File: config.mk
export PLATFORM = asap7
export DESIGN_NAME = pe_spad_mac_pipe
export DESIGN_NICKNAME = d
export VERILOG_FILES = /design/src/rtl/pe_spad_mac_pipe.sv
export SDC_FILE = /design/constraint.sdc
export NUM_CORES = 2
export LEC_CHECK = 0
export ABC_CLOCK_PERIOD_IN_PS = 1089
export BUFFER_PORTS_ARGS = -buffer_cell BUFx2_ASAP7_75t_R
export CORE_MARGIN = 1
export CORE_UTILIZATION = 46
export CORNER = TC
export DETAILED_ROUTE_END_ITERATION = 6
export RECOVER_POWER = 100
export SLEW_MARGIN = 10
export SYNTH_ARGS = -nofsm -noshare
export SYNTH_HDL_FRONTEND = slang
export SYNTH_SLANG_ARGS = --single-unit
File: constraint.sdc
# times in ps, capacitances in fF
create_clock -name clk -period 1089 [get_ports clk]
set_clock_uncertainty 15 [all_clocks]
set_input_delay 54.45 -clock clk [delete_from_list [all_inputs] [get_ports clk]]
set_output_delay 54.45 -clock clk [all_outputs]
set_load 5 [all_outputs]
File: src/rtl/pe_spad_mac_pipe.sv
`timescale 1ns/1ps
`default_nettype none
// +----------------------------------------------------------------------------+
// | pe_spad_mac_pipe : 2-stage signed MAC / psum PE with scratchpad and drain  |
// | Optional macro SATURATE_EN: saturating stage-2 adds instead of wrapping.   |
// | Revision: 1.0                                                              |
// +----------------------------------------------------------------------------+
module pe_spad_mac_pipe #(
  parameter int DATA_W     = 16,
  parameter int PSUM_W     = 32,
  parameter int SPAD_DEPTH = 16
) (
  input  logic                          clk,
  input  logic                          reset_n,
  input  logic [1:0]                    mode,
  input  logic                          in_valid,
  output logic                          in_ready,
  input  logic [DATA_W-1:0]             filter_data,
  input  logic [DATA_W-1:0]             ifmap_data,
  input  logic [PSUM_W-1:0]             input_psum,
  output logic                          out_valid,
  input  logic                          out_ready,
  output logic [PSUM_W-1:0]             psum_out,
  output logic [$clog2(SPAD_DEPTH)-1:0] out_addr,
  output logic                          busy
);

  localparam int PTR_W = $clog2(SPAD_DEPTH);

  localparam logic [1:0] ST_IDLE  = 2'd0;
  localparam logic [1:0] ST_RUN   = 2'd1;
  localparam logic [1:0] ST_FLUSH = 2'd2;
  localparam logic [1:0] ST_DRAIN = 2'd3;

  localparam logic [1:0] M_ACC   = 2'd0;
  localparam logic [1:0] M_INIT  = 2'd1;
  localparam logic [1:0] M_PSUM  = 2'd2;
  localparam logic [1:0] M_DRAIN = 2'd3;

  logic [1:0]               state_q, state_d;
  logic [PTR_W-1:0]         ptr_q;
  logic                     s1_valid_q, s1_init_q, s2_valid_q;
  logic [PTR_W-1:0]         s1_ptr_q;
  logic signed [PSUM_W-1:0] s1_opnd_q, opnd_d;
  logic signed [PSUM_W-1:0] spad_q [SPAD_DEPTH];
  logic                     out_valid_q;
  logic [PSUM_W-1:0]        psum_out_q;
  logic [PTR_W-1:0]         out_addr_q;

  logic                     w_accept, w_load, w_drain_req, w_out_hs, w_last;
  logic                     w_pipe_empty, w_drain_start;
  logic signed [2*DATA_W-1:0] w_prod;
  logic signed [PSUM_W-1:0] w_old, w_wr_data;

  assign in_ready      = (state_q != ST_DRAIN);
  assign w_accept      = in_valid & in_ready;
  assign w_load        = w_accept & (mode != M_DRAIN);
  assign w_drain_req   = w_accept & (mode == M_DRAIN);
  assign w_out_hs      = out_valid_q & out_ready;
  assign w_last        = (out_addr_q == PTR_W'(SPAD_DEPTH - 1));
  assign w_pipe_empty  = ~s1_valid_q & ~s2_valid_q;
  assign w_drain_start = (state_q == ST_FLUSH) & (state_d == ST_DRAIN);

  assign w_prod = $signed({{DATA_W{filter_data[DATA_W-1]}}, filter_data}) *
                  $signed({{DATA_W{ifmap_data[DATA_W-1]}}, ifmap_data});
  assign opnd_d = (mode == M_PSUM) ? $signed(input_psum) : PSUM_W'(w_prod);
  assign w_old  = spad_q[s1_ptr_q];

`ifdef SATURATE_EN
  logic [PSUM_W:0]   w_sum_wide;
  logic              w_ovf;
  logic              sat_q;
  logic [PSUM_W-1:0] w_sat_val;

  assign w_sum_wide = {w_old[PSUM_W-1], w_old} + {s1_opnd_q[PSUM_W-1], s1_opnd_q};
  assign w_ovf      = w_sum_wide[PSUM_W] ^ w_sum_wide[PSUM_W-1];
  assign w_sat_val  = w_sum_wide[PSUM_W] ? {1'b1, {(PSUM_W-1){1'b0}}}
                                         : {1'b0, {(PSUM_W-1){1'b1}}};
  assign w_wr_data  = s1_init_q ? s1_opnd_q :
                      (w_ovf ? $signed(w_sat_val) : $signed(w_sum_wide[PSUM_W-1:0]));

  // Sticky overflow indication, cleared once a full drain completes.
  always_ff @(posedge clk or negedge reset_n) begin
    if (!reset_n) begin
      sat_q <= 1'b0;
    end else if (w_out_hs && w_last) begin
      sat_q <= 1'b0;
    end else if (s1_valid_q && !s1_init_q && w_ovf) begin
      sat_q <= 1'b1;
    end
  end
`else
  assign w_wr_data = s1_init_q ? s1_opnd_q : (w_old + s1_opnd_q);
`endif

  always_comb begin
    state_d = state_q;
    case (state_q)
      ST_IDLE: begin
        if (w_drain_req)  state_d = ST_FLUSH;
        else if (w_load)  state_d = ST_RUN;
      end
      ST_RUN: begin
        if (w_drain_req)                       state_d = ST_FLUSH;
        else if (!w_accept && w_pipe_empty)    state_d = ST_IDLE;
      end
      ST_FLUSH: begin
        if (w_pipe_empty && !w_load)           state_d = ST_DRAIN;
      end
      ST_DRAIN: begin
        if (w_out_hs && w_last)                state_d = ST_IDLE;
      end
      default: state_d = ST_IDLE;
    endcase
  end

  always_ff @(posedge clk or negedge reset_n) begin
    if (!reset_n) begin
      state_q    <= ST_IDLE;
      ptr_q      <= '0;
      s1_valid_q <= 1'b0;
      s1_init_q  <= 1'b0;
      s1_ptr_q   <= '0;
      s1_opnd_q  <= '0;
      s2_valid_q <= 1'b0;
    end else begin
      state_q    <= state_d;
      s1_valid_q <= w_load;
      s2_valid_q <= s1_valid_q;
      if (w_load) begin
        s1_init_q <= (mode == M_INIT);
        s1_ptr_q  <= ptr_q;
        s1_opnd_q <= opnd_d;
        ptr_q     <= ptr_q + PTR_W'(1);
      end else if (w_out_hs && w_last) begin
        ptr_q     <= '0;
      end
    end
  end

  // Stage-2 writes and drain clears never coincide: drain only runs with the pipe empty.
  always_ff @(posedge clk or negedge reset_n) begin
    if (!reset_n) begin
      for (int i = 0; i < SPAD_DEPTH; i++) spad_q[i] <= '0;
    end else begin
      if (s1_valid_q) spad_q[s1_ptr_q] <= w_wr_data;
      if (w_out_hs)   spad_q[out_addr_q] <= '0;
    end
  end

  always_ff @(posedge clk or negedge reset_n) begin
    if (!reset_n) begin
      out_valid_q <= 1'b0;
      out_addr_q  <= '0;
      psum_out_q  <= '0;
    end else if (w_drain_start) begin
      out_valid_q <= 1'b1;
      out_addr_q  <= '0;
      psum_out_q  <= spad_q[0];
    end else if (w_out_hs) begin
      if (w_last) begin
        out_valid_q <= 1'b0;
      end else begin
        out_addr_q  <= out_addr_q + PTR_W'(1);
        psum_out_q  <= spad_q[out_addr_q + PTR_W'(1)];
      end
    end
  end

  assign out_valid = out_valid_q;
  assign psum_out  = psum_out_q;
  assign out_addr  = out_addr_q;
  assign busy      = s1_valid_q | s2_valid_q | (state_q == ST_FLUSH) | (state_q == ST_DRAIN);

endmodule
`default_nettype wire

**After elaboration in Yosys (flattened, before gate mapping)**

Index checks and enable logic that the tools add are counted.

- Equal/unequal tests: 11
- Bitwise operators: 16
- Reduce and logical (&&, ||, !) cells: 13
- $mul: 1
- $lt $le $gt $ge: 5
- Add/sub/neg operators: 3
- Muxes and demuxes: 33

Operators with widths:

| kind | count |
|---|---|
| $mux W512 | 2 |
| $and A512 B512 Y512 | 1 |
| $bwmux W512 | 1 |
| $not A512 Y512 | 1 |
| $mux W32 | 11 |
| $bmux W32 S4 | 2 |
| $demux W32 S4 | 2 |
| $add A32 B32 Y32 | 1 |
| $mul A16 B16 Y32 | 1 |
| $mux W4 | 5 |
| $ge A5 B5 Y1 const B | 3 |
| $not A4 Y5 | 3 |
| $mux W2 | 6 |
| $eq A2 B2 Y1 const B | 5 |
| $lt A5 B1 Y1 const B | 2 |
| $add A4 B1 Y4 const B | 2 |
| $pmux W2 S4 | 1 |
| $and A1 B1 Y1 | 6 |
| $reduce_bool A2 Y1 | 3 |
| $logic_and A1 B1 Y1 | 5 |
| $eq A2 B1 Y1 const B | 2 |
| $eq A4 B4 Y1 const B | 1 |
| $ne A2 B2 Y1 const B | 2 |
| $reduce_and A2 Y1 | 2 |
| other kinds (6) | 12 |

- Word-level logic and storage cells: 108
- Output and inout port bits: 39
- Bits in registers: 594

**Longest topological paths before layout**

- Depth after elaboration: 11
- Gate-level depth with buffers: 28

**Worst setup path before layout**

Ideal clock, no wire load.

- Path kind: input -> register
- From: input filter_data[2]
- To: register s1_opnd_q[30]
- Library setup time: 18.8 ps
- Buffers on the path: 2
- Stages on the path: 27
- Arrival: 995.9 ps
- Setup slack: 59.3 ps
- Cells stage by stage: BUFx2 BUFx2 AND2x2 FAx1 XOR2x2 XNOR2x2 FAx1 FAx1 FAx1 INVx1 FAx1 INVx1 FAx1 MAJx2 MAJx2 OA211x2 OA31x2 OR3x1 AO221x1 AND2x2 MAJx2 MAJx2 OR4x1 AND3x1 AO221x1 XNOR2x2 OA21x2

- Longest elaborated chain between the ends: 2

Ends and longest elaborated chain:

| element | line | source |
|---|---|---|
| from (decl) | 18 | `input logic [DATA_W-1:0] filter_data,` |
| $mul A16 B16 Y32 | 64 | `assign w_prod = $signed({{DATA_W{filter_data[DATA_W-1]}}, filter_data}) *` |
| $mux W32 | 66 | `assign opnd_d = (mode == M_PSUM) ? $signed(input_psum) : PSUM_W'(w_prod);` |
| to (signal assigned) | 133 | `s1_opnd_q <= opnd_d;` |
| to (decl) | 44 | `logic signed [PSUM_W-1:0] s1_opnd_q, opnd_d;` |

Every way passes these cells.
A chain may end at the register's enable or synchronous reset.

**Final worst setup path**

- From: register s1_ptr_q[1]
- To: register spad_q[479] (netlist bit)

- Longest elaborated chain between the ends: 10
- Elaborated cells on any way between the ends: 15
- Those cells by class: 1 x add/sub; 2 x order compare; 9 x mux; 2 x bitwise; 1 x reduce/logical

Ends and longest elaborated chain:

| element | line | source |
|---|---|---|
| from (decl) | 43 | `logic [PTR_W-1:0] s1_ptr_q;` |
| from (signal assigned) | 132 | `s1_ptr_q <= ptr_q;` |
| $not A4 Y5 (not written as such) (*) | 67, 146 |  |
| $bmux W32 S4 | 67 | `assign w_old = spad_q[s1_ptr_q];` |
| $mux W32 (not written as such) (2 in series) | 67 |  |
| $add A32 B32 Y32 | 93 | `assign w_wr_data = s1_init_q ? s1_opnd_q : (w_old + s1_opnd_q);` |
| $mux W32 | 93 |  |
| $bwmux W512 (*) | 146 | `if (s1_valid_q) spad_q[s1_ptr_q] <= w_wr_data;` |
| $mux W512 (*) | 146 |  |
| $and A512 B512 Y512 (no line) | n/a |  |
| $mux W512 (*) | 147 | `if (w_out_hs) spad_q[out_addr_q] <= '0;` |
| to (signal, indexed assignment) | 146 |  |
| to (decl) | 45 | `logic signed [PSUM_W-1:0] spad_q [SPAD_DEPTH];` |

Every way passes the cells marked *; elsewhere a longest branch is shown, timed or not. The select of a mux whose other input is x is not followed.

==> results.cfg <==
[layout]
area_delta_synth_final_pct = 4.78
insertedDiodeCount = 0
final_core_util_pct = 48.5
finalNetCount = 6582
drive_above_1_share_pct = 34.5

[worst_setup_path]
r2r_cells = 15
rrSetupSlack_ps = 47
path_class = reg -> reg
worst_setup_path_end_kind = flop
crit_end = spad_q[479]
worst-endpoint-arrival_ps = 1104
start_kind = flop
cp_max_fo = 101
r2r-end = spad_q[479]
r2r-start = s1_ptr_q[1]
cp.required_ps = 1151
cp-startpoint = s1_ptr_q[1]

[floorplan]
coreArea_um2 = 1580
rows = 147
die_area_um2 = 1750
die_w_um = 41.9
ioPinCount = 109
start_util_pct = 46.3
dieHeight_um = 41.9

[cts]
clkTransAtPathRegs_ps = 17
root_buffer = BUFx8
hold_buffers = 51
cts_setup_buffers = 0
cts_num_sinks = 594
cts_buffer_depth = 3
cts_made_buffers = 36
cts_tree = built
insertion_delay_ps = 101
htreeDepth = 2

[outcome]
violations = max-capacitance violations, max-slew violations
status = finished with violations

[yosys]
synth.largest_area_cell = DFFASRHQNx1
yosysTopAreaCellShare_pct = 30.8
async_reset_ff_share_pct = 100
syn_area_um2 = 731
synth_commonest_cells = OA211x2, INVx1, NAND2x1, DFFASRHQNx1, BUFx2
synth_area_per_cell_um2 = 0.124
ys_ff_latch = 594
synth_cells = 5879
ys_seq_area_share_pct = 30.8
netlist-cell-type-count = 48
ys.flop_type = DFFASRHQNx1
synthTopCellsByArea = DFFASRHQNx1, OA211x2, NAND2x1
yosysWarnings = 1
synth_most_common_cell = OA211x2

[global_route]
grt_max_degree = 149
grt_pass1_vias = 48280
track_usage_pct = 14.8
gr-total-overflow = 0
grt_pass1_wl_um = 31600

[sta]
slew_viol_final = 716
setup_tns_ps = 0
period_needed_ps = 1042
max_clock_freq_mhz = 960
max-slew-margin-rel_pct = -107
min_period_over_period_pct = 95.7
worstMarginPinSlew_ps = 662
finalHoldViolations = 0
setup_viol = 0
grt_setup_unrepaired = false

[route]
via_per_inst = 8.70
m2_length_um = 7640
ant_nets = 0
dr.pass1.iters = 5
wl_per_cell_um = 3.33
drtIter0Drc = 1761
drc = 0
m3_length_um = 11100
wl_m4_um = 3140
wirelength_um = 22200
vias = 58084

[run]
drv_cap = 4

[power_and_ir_drop]
p_per_area_nw_per_um2 = 9520
power_mw = 7.29
ir_drop_mv = 5.62
leakage_nw = 523

[placed_design]
gp_congestion = 0.597
dp_hpwl_um = 14100
port-buffer-count = 108

[hold_path]
hp-class = in -> reg
min_from = input_psum[11]
-- worst max-delay path: stages, from the launching register on --
cell         delay, ps
DFFASRHQNx1         87
BUFx2              136
NAND2x1            175
BUFx3               80
NOR2x1              23
OR4x1               46
AND4x1              45
AND2x2              37
MAJx2               33
MAJx2               30
MAJx2               34
OA21x2              23
AOI211x1            14
AND4x1              87
AO21x1              36
AND2x2              20
-- cells in the final DEF, fill, tap and decap left out, types with 156 or more instances in the layout --
master,Yosys,layout
DFFASRHQNx1,594,594
INVx1,806,805
FAx1,233,233
AND2x2,441,441
AND3x1,176,176
BUFx2,469,211
TIEHIx1,1,594
NAND2x1,770,771
AO21x1,338,340
OR3x1,168,168
NOR2x1,156,156
OA211x2,884,884
-- power breakdown --
| group | total, mW | internal [mW] | switching (mW) |
|---|---|---|---|
| sequential | 1.28 | 0.994 | 0.290 |
| clock | 0.496 | 0.242 | 0.253 |
| combinational | 5.51 | 2.69 | 2.82 |
| total | 7.29 | 3.93 | 3.36 |
-- area by class of cell --
type                            count  area, um^2
Clock inverter                     18        2.04
Fill cell                        8569         814
Sequential cell                   594         225
Tap cell                          368        10.7
Timing Repair Buffer              274        22.0
Clock buffer                       46        12.2
Tie cell                          594        26.0
Multi-Input combinational cell   3972         432
Inverter                          807        35.3
-- sequential cells by signal (all words and copies together) (netlist names) --
signal      count
spad_q        512
psum_out       32
s1_opnd_q      32
out_addr        4
ptr_q           4
s1_ptr_q        4
state_q         2
out_valid       1
s1_init_q       1
s1_valid_q      1
s2_valid_q      1
-- worst min path at each step --
stage                     to  slack [ps]  depth (start not counted)
3_3_place_gp     spad_q[143]          49                          1
4_1_cts        s1_opnd_q[11]         0.4                          6
3_5_place_dp      spad_q[15]          49                          1
5_1_grt        s1_opnd_q[13]           3                          4
2_1_floorplan    out_addr[0]          18                          0
6_report       s1_opnd_q[11]           8                          6
-- kinds of logic after synthesis --
logic type	Yosys count	share of synthesized area (%)
AO/OA/AOI/OAI	1556	23.7
XOR/XNOR	211	4.63
adder cells (fa/ha/maj)	298	7.68
buffers and inverters	1312	10.0
flip-flops	594	30.8
other	1	0.00599
AND/OR/NAND/NOR	1907	23.1
-- stage by stage --
step	cell area (um^2)	hold WS [ps]	worst slack [ps]	cells
floorplan	757	18.3	59.3	6472
global placement	748	48.8	24.1	6552
detailed placement	748	48.8	19.9	6552
CTS	766	0.389	109	6667
global route	766	3.24	41.1	6673
finish	766	8.45	47.2	6673
-- metal layers --
metal | vias up | part of all wire (%) | GRT usage, %
M1 | 19290 | - | -
M2 | 33533 | 34 | 35.5
M3 | 4967 | 50 | 31.0
M4 | 288 | 14 | 3.86
M5 | 4 | 1.6 | 1.64
M6 | 2 | 0.0045 | 0
M7 | - | 0.0090 | 0.0157
Note: power is estimated with default switching activity, not from simulation.
